<file path="src/rtl/hfrv_mem_bridge_pkg.sv">
// hfrv_mem_bridge_pkg
// Shared types and constants for the memory bridge:
//   state_t    - bridge FSM states (IDLE, REQ, DONE)
//   ERR_RDATA  - read data returned when an access times out
//   DEF_*      - default parameter values for the bridge
package hfrv_mem_bridge_pkg;

    typedef enum logic [1:0] {
        IDLE = 2'd0,
        REQ  = 2'd1,
        DONE = 2'd2
    } state_t;

    localparam logic [31:0] ERR_RDATA = 32'hDEADBEEF;

    localparam int DEF_ADDR_W         = 32;
    localparam int DEF_DATA_W         = 32;
    localparam int DEF_TIMEOUT_CYCLES = 255;
    localparam int DEF_CNT_W          = 32;

endpackage

</file>
<file path="src/rtl/hfrv_sat_counter.sv">
// hfrv_sat_counter
// Up-counter that sticks at all-ones instead of wrapping.
// Ports:
//   clock  - rising-edge clock
//   reset  - asynchronous active-low reset (count -> 0)
//   clear  - synchronous clear, has priority over en
//   en     - count up by one this cycle (ignored once saturated)
//   count  - current count
module hfrv_sat_counter #(
    parameter int WIDTH = 8
) (
    input  logic             clock,
    input  logic             reset,
    input  logic             clear,
    input  logic             en,
    output logic [WIDTH-1:0] count
);

    logic [WIDTH-1:0] count_reg;
    logic [WIDTH-1:0] count_next;

    always_comb begin
        count_next = count_reg;
        if (clear) begin
            count_next = '0;
        end else if (en && (count_reg != '1)) begin
            count_next = count_reg + WIDTH'(1);
        end
    end

    always_ff @(posedge clock or negedge reset) begin
        if (!reset) begin
            count_reg <= '0;
        end else begin
            count_reg <= count_next;
        end
    end

    assign count = count_reg;

endmodule

</file>
<file path="src/rtl/hfrv_mem_bridge.sv">
// hfrv_mem_bridge
// Turns the bus mux's single-cycle memory port into a req/ack transaction
// toward a slow SRAM/flash, stalling the datapath until the data phase ends.
// Optional macro HFRV_MEM_BRIDGE_TIMEOUT_EN adds an ack timeout that ends the
// access with bus_err and ERR_RDATA; without it REQ waits forever.
// Ports:
//   clock, reset       - clock, asynchronous active-low reset
//   access_mem         - mux requests an access this cycle
//   addr_mem           - access address
//   data_write_mem     - write data
//   data_we_mem        - byte enables, all-zero = read
//   data_read_mem      - read data back to the mux (held between accesses)
//   stall              - freeze request to mux/datapath
//   sram_req/we/be/addr/wdata - transaction toward memory
//   sram_ack, sram_rdata      - completion pulse and read data from memory
//   bus_err            - one-cycle timeout pulse (0 without the macro)
//   stall_cycles       - saturating count of stalled cycles
module hfrv_mem_bridge
    import hfrv_mem_bridge_pkg::*;
#(
    parameter int ADDR_W         = DEF_ADDR_W,
    parameter int DATA_W         = DEF_DATA_W,
    parameter int TIMEOUT_CYCLES = DEF_TIMEOUT_CYCLES,
    parameter int CNT_W          = DEF_CNT_W
) (
    input  logic                clock,
    input  logic                reset,
    input  logic                access_mem,
    input  logic [ADDR_W-1:0]   addr_mem,
    input  logic [DATA_W-1:0]   data_write_mem,
    input  logic [DATA_W/8-1:0] data_we_mem,
    output logic [DATA_W-1:0]   data_read_mem,
    output logic                stall,
    output logic                sram_req,
    output logic                sram_we,
    output logic [DATA_W/8-1:0] sram_be,
    output logic [ADDR_W-1:0]   sram_addr,
    output logic [DATA_W-1:0]   sram_wdata,
    input  logic                sram_ack,
    input  logic [DATA_W-1:0]   sram_rdata,
    output logic                bus_err,
    output logic [CNT_W-1:0]    stall_cycles
);

    state_t state_reg;
    state_t state_next;

    logic [ADDR_W-1:0]   addr_reg;
    logic [DATA_W-1:0]   wdata_reg;
    logic [DATA_W/8-1:0] be_reg;
    logic [DATA_W-1:0]   rdata_reg;

    logic capture;      // IDLE cycle that latches a new access
    logic ack_take;     // REQ cycle completed by the memory
    logic expire;       // REQ cycle ended by the timeout (ack absent)
    logic timeout_hit;  // timeout counter has reached its limit

    always_comb begin
        state_next = state_reg;
        stall      = 1'b0;
        capture    = 1'b0;
        ack_take   = 1'b0;
        expire     = 1'b0;
        case (state_reg)
            IDLE: begin
                if (access_mem) begin
                    stall      = 1'b1;
                    capture    = 1'b1;
                    state_next = REQ;
                end
            end
            REQ: begin
                stall = 1'b1;
                // An ack coinciding with expiry is a normal completion.
                if (sram_ack) begin
                    ack_take   = 1'b1;
                    state_next = DONE;
                end else if (timeout_hit) begin
                    expire     = 1'b1;
                    state_next = DONE;
                end
            end
            // access_mem seen here belongs to the finishing access.
            DONE:    state_next = IDLE;
            default: state_next = IDLE;
        endcase
    end

    always_ff @(posedge clock or negedge reset) begin
        if (!reset) begin
            state_reg <= IDLE;
            addr_reg  <= '0;
            wdata_reg <= '0;
            be_reg    <= '0;
            rdata_reg <= '0;
        end else begin
            state_reg <= state_next;
            if (capture) begin
                addr_reg  <= addr_mem;
                wdata_reg <= data_write_mem;
                be_reg    <= data_we_mem;
            end
            // Writes leave the last read value in place.
            if (!sram_we) begin
                if (ack_take) begin
                    rdata_reg <= sram_rdata;
                end else if (expire) begin
                    rdata_reg <= DATA_W'(ERR_RDATA);
                end
            end
        end
    end

    assign sram_req      = (state_reg == REQ);
    assign sram_we       = |be_reg;
    assign sram_be       = be_reg;
    assign sram_addr     = addr_reg;
    assign sram_wdata    = wdata_reg;
    assign data_read_mem = rdata_reg;

    hfrv_sat_counter #(.WIDTH(CNT_W)) u_stall_cnt (
        .clock (clock),
        .reset (reset),
        .clear (1'b0),
        .en    (stall),
        .count (stall_cycles)
    );

`ifdef HFRV_MEM_BRIDGE_TIMEOUT_EN
    localparam int TO_W = (TIMEOUT_CYCLES < 2) ? 1 : $clog2(TIMEOUT_CYCLES + 1);

    logic [TO_W-1:0] to_count;
    logic            bus_err_reg;

    // Held at zero outside REQ so every access starts from a fresh count;
    // it counts ack-less REQ cycles, expiring on the TIMEOUT_CYCLES-th.
    hfrv_sat_counter #(.WIDTH(TO_W)) u_timeout_cnt (
        .clock (clock),
        .reset (reset),
        .clear (state_reg != REQ),
        .en    ((state_reg == REQ) && !sram_ack),
        .count (to_count)
    );

    assign timeout_hit = (to_count == TO_W'(TIMEOUT_CYCLES - 1));

    // Registered so the pulse lines up with the DONE cycle.
    always_ff @(posedge clock or negedge reset) begin
        if (!reset) begin
            bus_err_reg <= 1'b0;
        end else begin
            bus_err_reg <= expire;
        end
    end

    assign bus_err = bus_err_reg;
`else
    assign timeout_hit = 1'b0;
    assign bus_err     = 1'b0;
`endif

endmodule

</file>
<file path="config.mk">
export PLATFORM = asap7
export DESIGN_NAME = hfrv_mem_bridge
export DESIGN_NICKNAME = d
export VERILOG_FILES = /design/src/rtl/hfrv_mem_bridge_pkg.sv /design/src/rtl/hfrv_sat_counter.sv /design/src/rtl/hfrv_mem_bridge.sv
export SDC_FILE = /design/constraint.sdc
export NUM_CORES = 1
export LEC_CHECK = 0
export ABC_AREA = 1
export BUFFER_PORTS_ARGS = -buffer_cell BUFx2_ASAP7_75t_R
export CAP_MARGIN = 10
export CORE_MARGIN = 1
export CORE_UTILIZATION = 58
export CORNER = BC
export CTS_BUF_LIST = BUFx8_ASAP7_75t_R
export CTS_CLUSTER_SIZE = 20
export DETAILED_ROUTE_END_ITERATION = 10
export PLACE_DENSITY_LB_ADDON = 0.08
export SETUP_SLACK_MARGIN = 20.0
export SLEW_MARGIN = 10
export SYNTH_ARGS = -nofsm -noshare
export SYNTH_HDL_FRONTEND = slang
export SYNTH_SLANG_ARGS = --single-unit
</file>
<file path="constraint.sdc">
# times in ps, capacitances in fF
create_clock -name clock -period 450 [get_ports clock]
set_input_delay 45 -clock clock [delete_from_list [all_inputs] [get_ports clock]]
set_output_delay 45 -clock clock [all_outputs]
set_load 0.5 [all_outputs]
</file>
==> results of run 1 <==
## metrics by stage
| stage | hold slack (ps) | std cells | power (mW) |
|---|---|---|---|
| CTS | 7.89 | 1197 | 1.88 |
| global route | 4.08 | 1198 | 1.95 |
| finish | 6.05 | 1198 | 1.88 |
| global placement | 42.8 | 1166 | 1.48 |
| detailed placement | 42.7 | 1166 | 1.49 |
| floorplan | 28.1 | 861 | 1.22 |
## final cells by class
| cell class | instances | area, um2 | share of cell area (%) |
|---|---|---|---|
| clock buffer | 20 | 3.50 | 2.72 |
| clock inverter | 11 | 1.11 | 0.862 |
| inverter | 146 | 6.40 | 4.98 |
| multi-input combinational | 414 | 40.0 | 31.1 |
| sequential | 134 | 50.8 | 39.5 |
| tap | 96 | 2.80 | 2.18 |
| tie | 135 | 5.90 | 4.59 |
| timing repair buffer | 242 | 18.0 | 14.0 |
## routing by layer
metal / vias up / global-route usage [%]
M4: 162 / 6.29
M1: 2787 / -
M6: 0 / 0
M2: 3756 / 23.9
M5: 0 / 5.48
M7: - / 0
M3: 525 / 22.1
## power breakdown
group	internal [mW]	switching, mW
registers	0.636	0.122
clock network	0.213	0.183
logic	0.384	0.344
## kinds of logic after synthesis
kind of cell	Yosys count
simple gates	267
buf+inv	178
flops	134
compound gates	126
xor+xnor	21
other cells	2
## worst max-delay path, delay by kind of cell (launching register included)
kind	cells	cell delay [ps]
AOI/OAI and AO/OA	1	22
DFF	1	52
and+or+nand+nor	2	95
## synthesized netlist by cell type
cell type,number,area [um2]
BUFx6f,3,0.437
OR4x1,2,0.204
AND4x1,3,0.306
BUFx3,1,0.0875
XNOR2x2,1,0.160
INVx1,145,6.34
AND3x1,35,3.06
NOR3x1,9,1.44
OR2x2,2,0.175
AOI21x1,11,1.28
TIEHIx1,1,0.0437
DFFASRHQNx1,134,50.8
NOR2x1,131,11.5
OR3x1,1,0.0875
AND2x2,12,1.05
OAI21x1,14,1.63
NOR2x2,4,0.583
NAND2x2,4,0.583
NAND3x1,3,0.481
TIELOx1,1,0.0437
XOR2x2,20,3.21
NAND2x1,61,5.34
BUFx2,28,2.04
INVx2,1,0.0583
AO21x1,101,8.84
## worst max-delay path by stage
stage                                           from                          endpoint  cells after the start
floorplan           u_stall_cnt.count[0]$_DFFE_PN0P_  u_stall_cnt.count[4]$_DFFE_PN0P_                      8
global placement                          access_mem  u_stall_cnt.count[0]$_DFFE_PN0P_                      5
detailed placement                        access_mem  u_stall_cnt.count[0]$_DFFE_PN0P_                      5
CTS                         state_reg[0]$_DFFE_PN0P_  u_stall_cnt.count[0]$_DFFE_PN0P_                      5
global route                state_reg[0]$_DFFE_PN0P_  u_stall_cnt.count[0]$_DFFE_PN0P_                      5
finish                      state_reg[1]$_DFFE_PN0P_        sram_wdata[14]$_DFFE_PN0P_                      3
==> qor.yml, run 1 <==
drcViolationCount: 0
maxCapViolCount: 0
final_common_cell: "BUFx2"
cts_tree: "done"
peakVddDrop_mv: 4.87
clk_pin_slew_ps: 12
grt_pass1_wl_mm: 3.38
nets: 1194
insertion_delay_ps: 48
required_ps: 491
numCtsBuffers: 17
dr.pass1.iters: 4
synth_compound_area_share_pct: 11.8
failed_checks: "max-slew violations"
slew_headroom_pct: -17.3
area_growth_pct: 28.9
finalCriticalPeriod_ps: 280
fp.coreArea_um2: 169
avgSynthCellArea_um2: 0.137
avgRoutedWirePerCell_um: 1.77
cts_buffer_depth: 2
synthAdderAreaFrac_pct: 0
r2r-start: "state_reg[1]$_DFFE_PN0P_"
report.final.slew_viol_count: 57
drive_gt1_share_pct: 28.9
cp.arrival_ps: 320
m3WireLength_um: 985
overflow: 0
yosysWarningCount: 1
crit_type: "register to register"
crit_path_end_kind: "register"
wl_m4_um: 287
worstReg2RegEnd: "sram_wdata[14]$_DFFE_PN0P_"
rrSetupSlack_ps: 170
fin_util_pct: 75.9
finalWirelength_mm: 2.12
setup_viol: 0
ys_seq_area_share_pct: 50.9
diodes: 0
finalCritPeriodShare_pct: 62.2
r2r_cells: 3
timing.final.ws_setup_ps: 170
cts-root-buf: "BUFx8"
dp_hpwl_mm: 1.62
ios: 240
gp_congestion: 0.570
grt_usage_pct: 11.6
status: "finished, violations left"
viasPerCell: 6.04
p_per_area_nw_per_um2: 14600
die_h_um: 15.1
fmax_mhz: 3580
worst_pin_slew_ps: 375
fin_setup_tns_ps: 0
cts_hold_buf: 0
m2Wirelength_um: 683
grt_pass1_vias: 6983
leakage_nw: 58.5
fin_area_um2: 129
rsz0062_at_grt: "false"
grt_max_degree: 138
cts_setup_buffers: 0
synth-xor-area-share_pct: 3.38
drtIter0Drc: 255
die_width_um: 15.1
rows: 48
htreeDepth: 4
place_area_um2: 124
hp-class: "input port to asynchronous set/reset pin"
final_cell_mix: "BUFx2, INVx1, DFFASRHQNx1, TIEHIx1, NOR2x1"
dieArea_um2: 228
startpoint_type: "register"
crit_chain: "AND3x4, NOR2x1, AO21x1"
netlist_instances: 728
post_cts_resized: 0
io_buffers: 238
synth-seq-cells: 134
slowest_delay_ps: 70
path_max_fanout: 137
syn-cell-area_um2: 99.7
synth_comb_area_leader: "simple AND/OR/NAND/NOR gates"
fin_skew_ps: 3.08
fillers: 906
post_synth_num_cell_types: 25
via_count: 7230
slowest_stage: "AND3x4"
hold_viol: 0
top_layer_used: "M5"
cts_sinks: 134
ant_nets: 0
synthSimpleGateAreaFrac_pct: 24.8
dpl_worst_slack_ps: 180
initial_core_util_pct: 58.9
(Power assumes the default switching activity.)
==> run 2, diff against run 1 <==
- CORE_UTILIZATION: 58 -> 54
- clock period: 450 -> 270 ps (I/O delays scaled with it)
==> run 2 against run 1 <==
- the flow now finishes without violations
- core utilization down 0.72 points
- fmax up 17%
- combinational power up 73%
- global-route usage about the same
- sequential power up 66%
- wire length up 8.0%
- clock power up 66%
- clock-buffer cell count down 2
- worst setup slack worse by 140 ps
- die area up 6.4%
- non-clock buffer count up 115
- critical endpoint is now u_stall_cnt.count[28]$_DFFE_PN0P_
- largest cell class unchanged
- highest routed layer unchanged
==> qor.yml, run 2 (synthesis results as in run 1) <==
status: "finished clean"
maxCapViolCount: 0  # unchanged
rows: 50  # +4.2%
grt_max_degree: 59  # -57%
slowest_delay_ps: 56  # -13 ps
area_growth_pct: 37.9
crit_type: "register to register"
cts_setup_buffers: 0  # unchanged
leakage_nw: 64.2  # +9.7%
place_area_um2: 125  # +1.3%
clk_pin_slew_ps: 13  # about the same
grt_usage_pct: 11.6  # +0.024 points
fin_setup_tns_ps: 0  # unchanged
rsz0062_at_grt: "false"
viasPerCell: 5.91  # -2.1%
ios: 240  # unchanged
via_count: 7787  # +7.7%
path_buf_inv: 1  # +1
crit_family: "simple AND/OR/NAND/NOR gates"
finalCriticalPeriod_ps: 240  # -40.1 ps
die_width_um: 15.6  # +3.2%
cts_tree: "done"
post_cts_resized: 0  # unchanged
numCtsBuffers: 17  # unchanged
multiInputGateArea_um2: 40.0  # unchanged
seqCellArea_um2: 50.8  # unchanged
peakVddDrop_mv: 7.14  # +46%
slew_headroom_pct: 63.0  # +80 points
finalWirelength_mm: 2.29  # +8.0%
grt_pass1_vias: 7713  # +10%
timing.final.ws_setup_ps: 30.4  # -140 ps
drtIter0Drc: 219  # -14%
setup_viol: 0  # unchanged
io_buffers: 238  # unchanged
dp_hpwl_mm: 1.68  # +3.5%
stdcell_count: 1318  # +10%
slowest_stage: "DFFASRHQNx1"
path_max_fanout: 12  # -91%
fin_skew_ps: 3.47  # +0.397 ps
crit_path_end_kind: "register"
dpl_worst_slack_ps: 36.4  # -143 ps
drcViolationCount: 0  # unchanged
worst_pin_slew_ps: 118  # -257 ps
finalCritPeriodShare_pct: 88.7  # +27 points
cts_sinks: 134  # unchanged
die_h_um: 15.6  # +3.2%
required_ps: 303  # -188 ps
fp.coreArea_um2: 183  # +8.0%
hp-class: "input port to asynchronous set/reset pin"
insertion_delay_ps: 48  # about the same
initial_core_util_pct: 54.5  # -4.4 points
fillers: 945  # +4.3%
dr.pass1.iters: 4  # unchanged
dp.cells: 1182  # +1.4%
ant_nets: 0  # unchanged
cts_buffer_depth: 2  # unchanged
fin_area_um2: 138  # +7.0%
cp.arrival_ps: 272  # -48 ps
report.final.slew_viol_count: 0  # -100%
dieArea_um2: 243  # +6.4%
diodes: 0  # unchanged
nets: 1309  # +9.6%
final_cell_mix: "BUFx2, INVx1, DFFASRHQNx1, TIEHIx1, NOR2x1"
crit_chain: "NOR2x2, NAND2x2, NOR2x2, AND2x2, NAND2x2, BUFx3, AOI21x1, NOR2x1"
drive_gt1_share_pct: 35.6  # +6.7 points
overflow: 0  # unchanged
fmax_mhz: 4170  # +17%
hold_viol: 0  # unchanged
grt_pass1_wl_mm: 3.68  # +8.9%
cts_hold_buf: 102  # +102
startpoint_type: "register"
p_per_area_nw_per_um2: 23100  # +58%
final_common_cell: "BUFx2"
gp_congestion: 0.599  # +5.1%
hold-worst-slack_ps: 1.70  # -4.35 ps
avgRoutedWirePerCell_um: 1.73  # -1.8%
cts-root-buf: "BUFx8"
htreeDepth: 4  # unchanged
run 2: power by group:
group	leakage, nW	internal, mW	switching [mW]
Sequential	15.1	1.06	0.200
Clock	3.65	0.332	0.324
Combinational	45.5	0.665	0.598
Total	64.2	2.06	1.12
run 2: layer usage:
| layer | vias to the layer above | wire, um | track usage, % |
|---|---|---|---|
| M1 | 3018 | - | - |
| M2 | 4059 | 755 | 24.4 |
| M3 | 548 | 1110 | 23.3 |
| M4 | 162 | 279 | 5.36 |
| M5 | 0 | 143 | 4.50 |
| M6 | 0 | 0 | 0 |
| M7 | - | 0 | 0 |
run 2: worst paths after layout:
kind	depth (start not counted)	slack (ps)	endpoint	start
min in group clock	3	3	sram_wdata[0]$_DFFE_PN0P_	data_write_mem[0]
worst max register to register	8	30	u_stall_cnt.count[28]$_DFFE_PN0P_	u_stall_cnt.count[0]$_DFFE_PN0P_
worst max-delay path	8	30	u_stall_cnt.count[28]$_DFFE_PN0P_	u_stall_cnt.count[0]$_DFFE_PN0P_
worst min-delay path	2	2	sram_wdata[25]$_DFFE_PN0P_	reset
max in group asynchronous	3	177	sram_addr[15]$_DFFE_PN0P_	reset
worst min register to register	1	43	u_stall_cnt.count[31]$_DFFE_PN0P_	u_stall_cnt.count[31]$_DFFE_PN0P_
run 2: metrics by stage:
| step | utilization [%] | power [mW] |
|---|---|---|
| after floorplan | - | 2.04 |
| after global placement | 68.4 | 2.49 |
| after detailed placement | 68.4 | 2.50 |
| after CTS | 75.1 | 3.18 |
| after global routing | 75.2 | 3.29 |
| final | 75.2 | 3.18 |
run 2: final cells by class:
class | instances | share of cell area [%]
Clock buffer | 18 | 2.29
Sequential cell | 134 | 36.9
Timing Repair Buffer | 357 | 19.4
Tap cell | 100 | 2.12
Inverter | 146 | 4.65
Multi-Input combinational cell | 414 | 29.1
Tie cell | 135 | 4.29
Clock inverter | 14 | 1.20
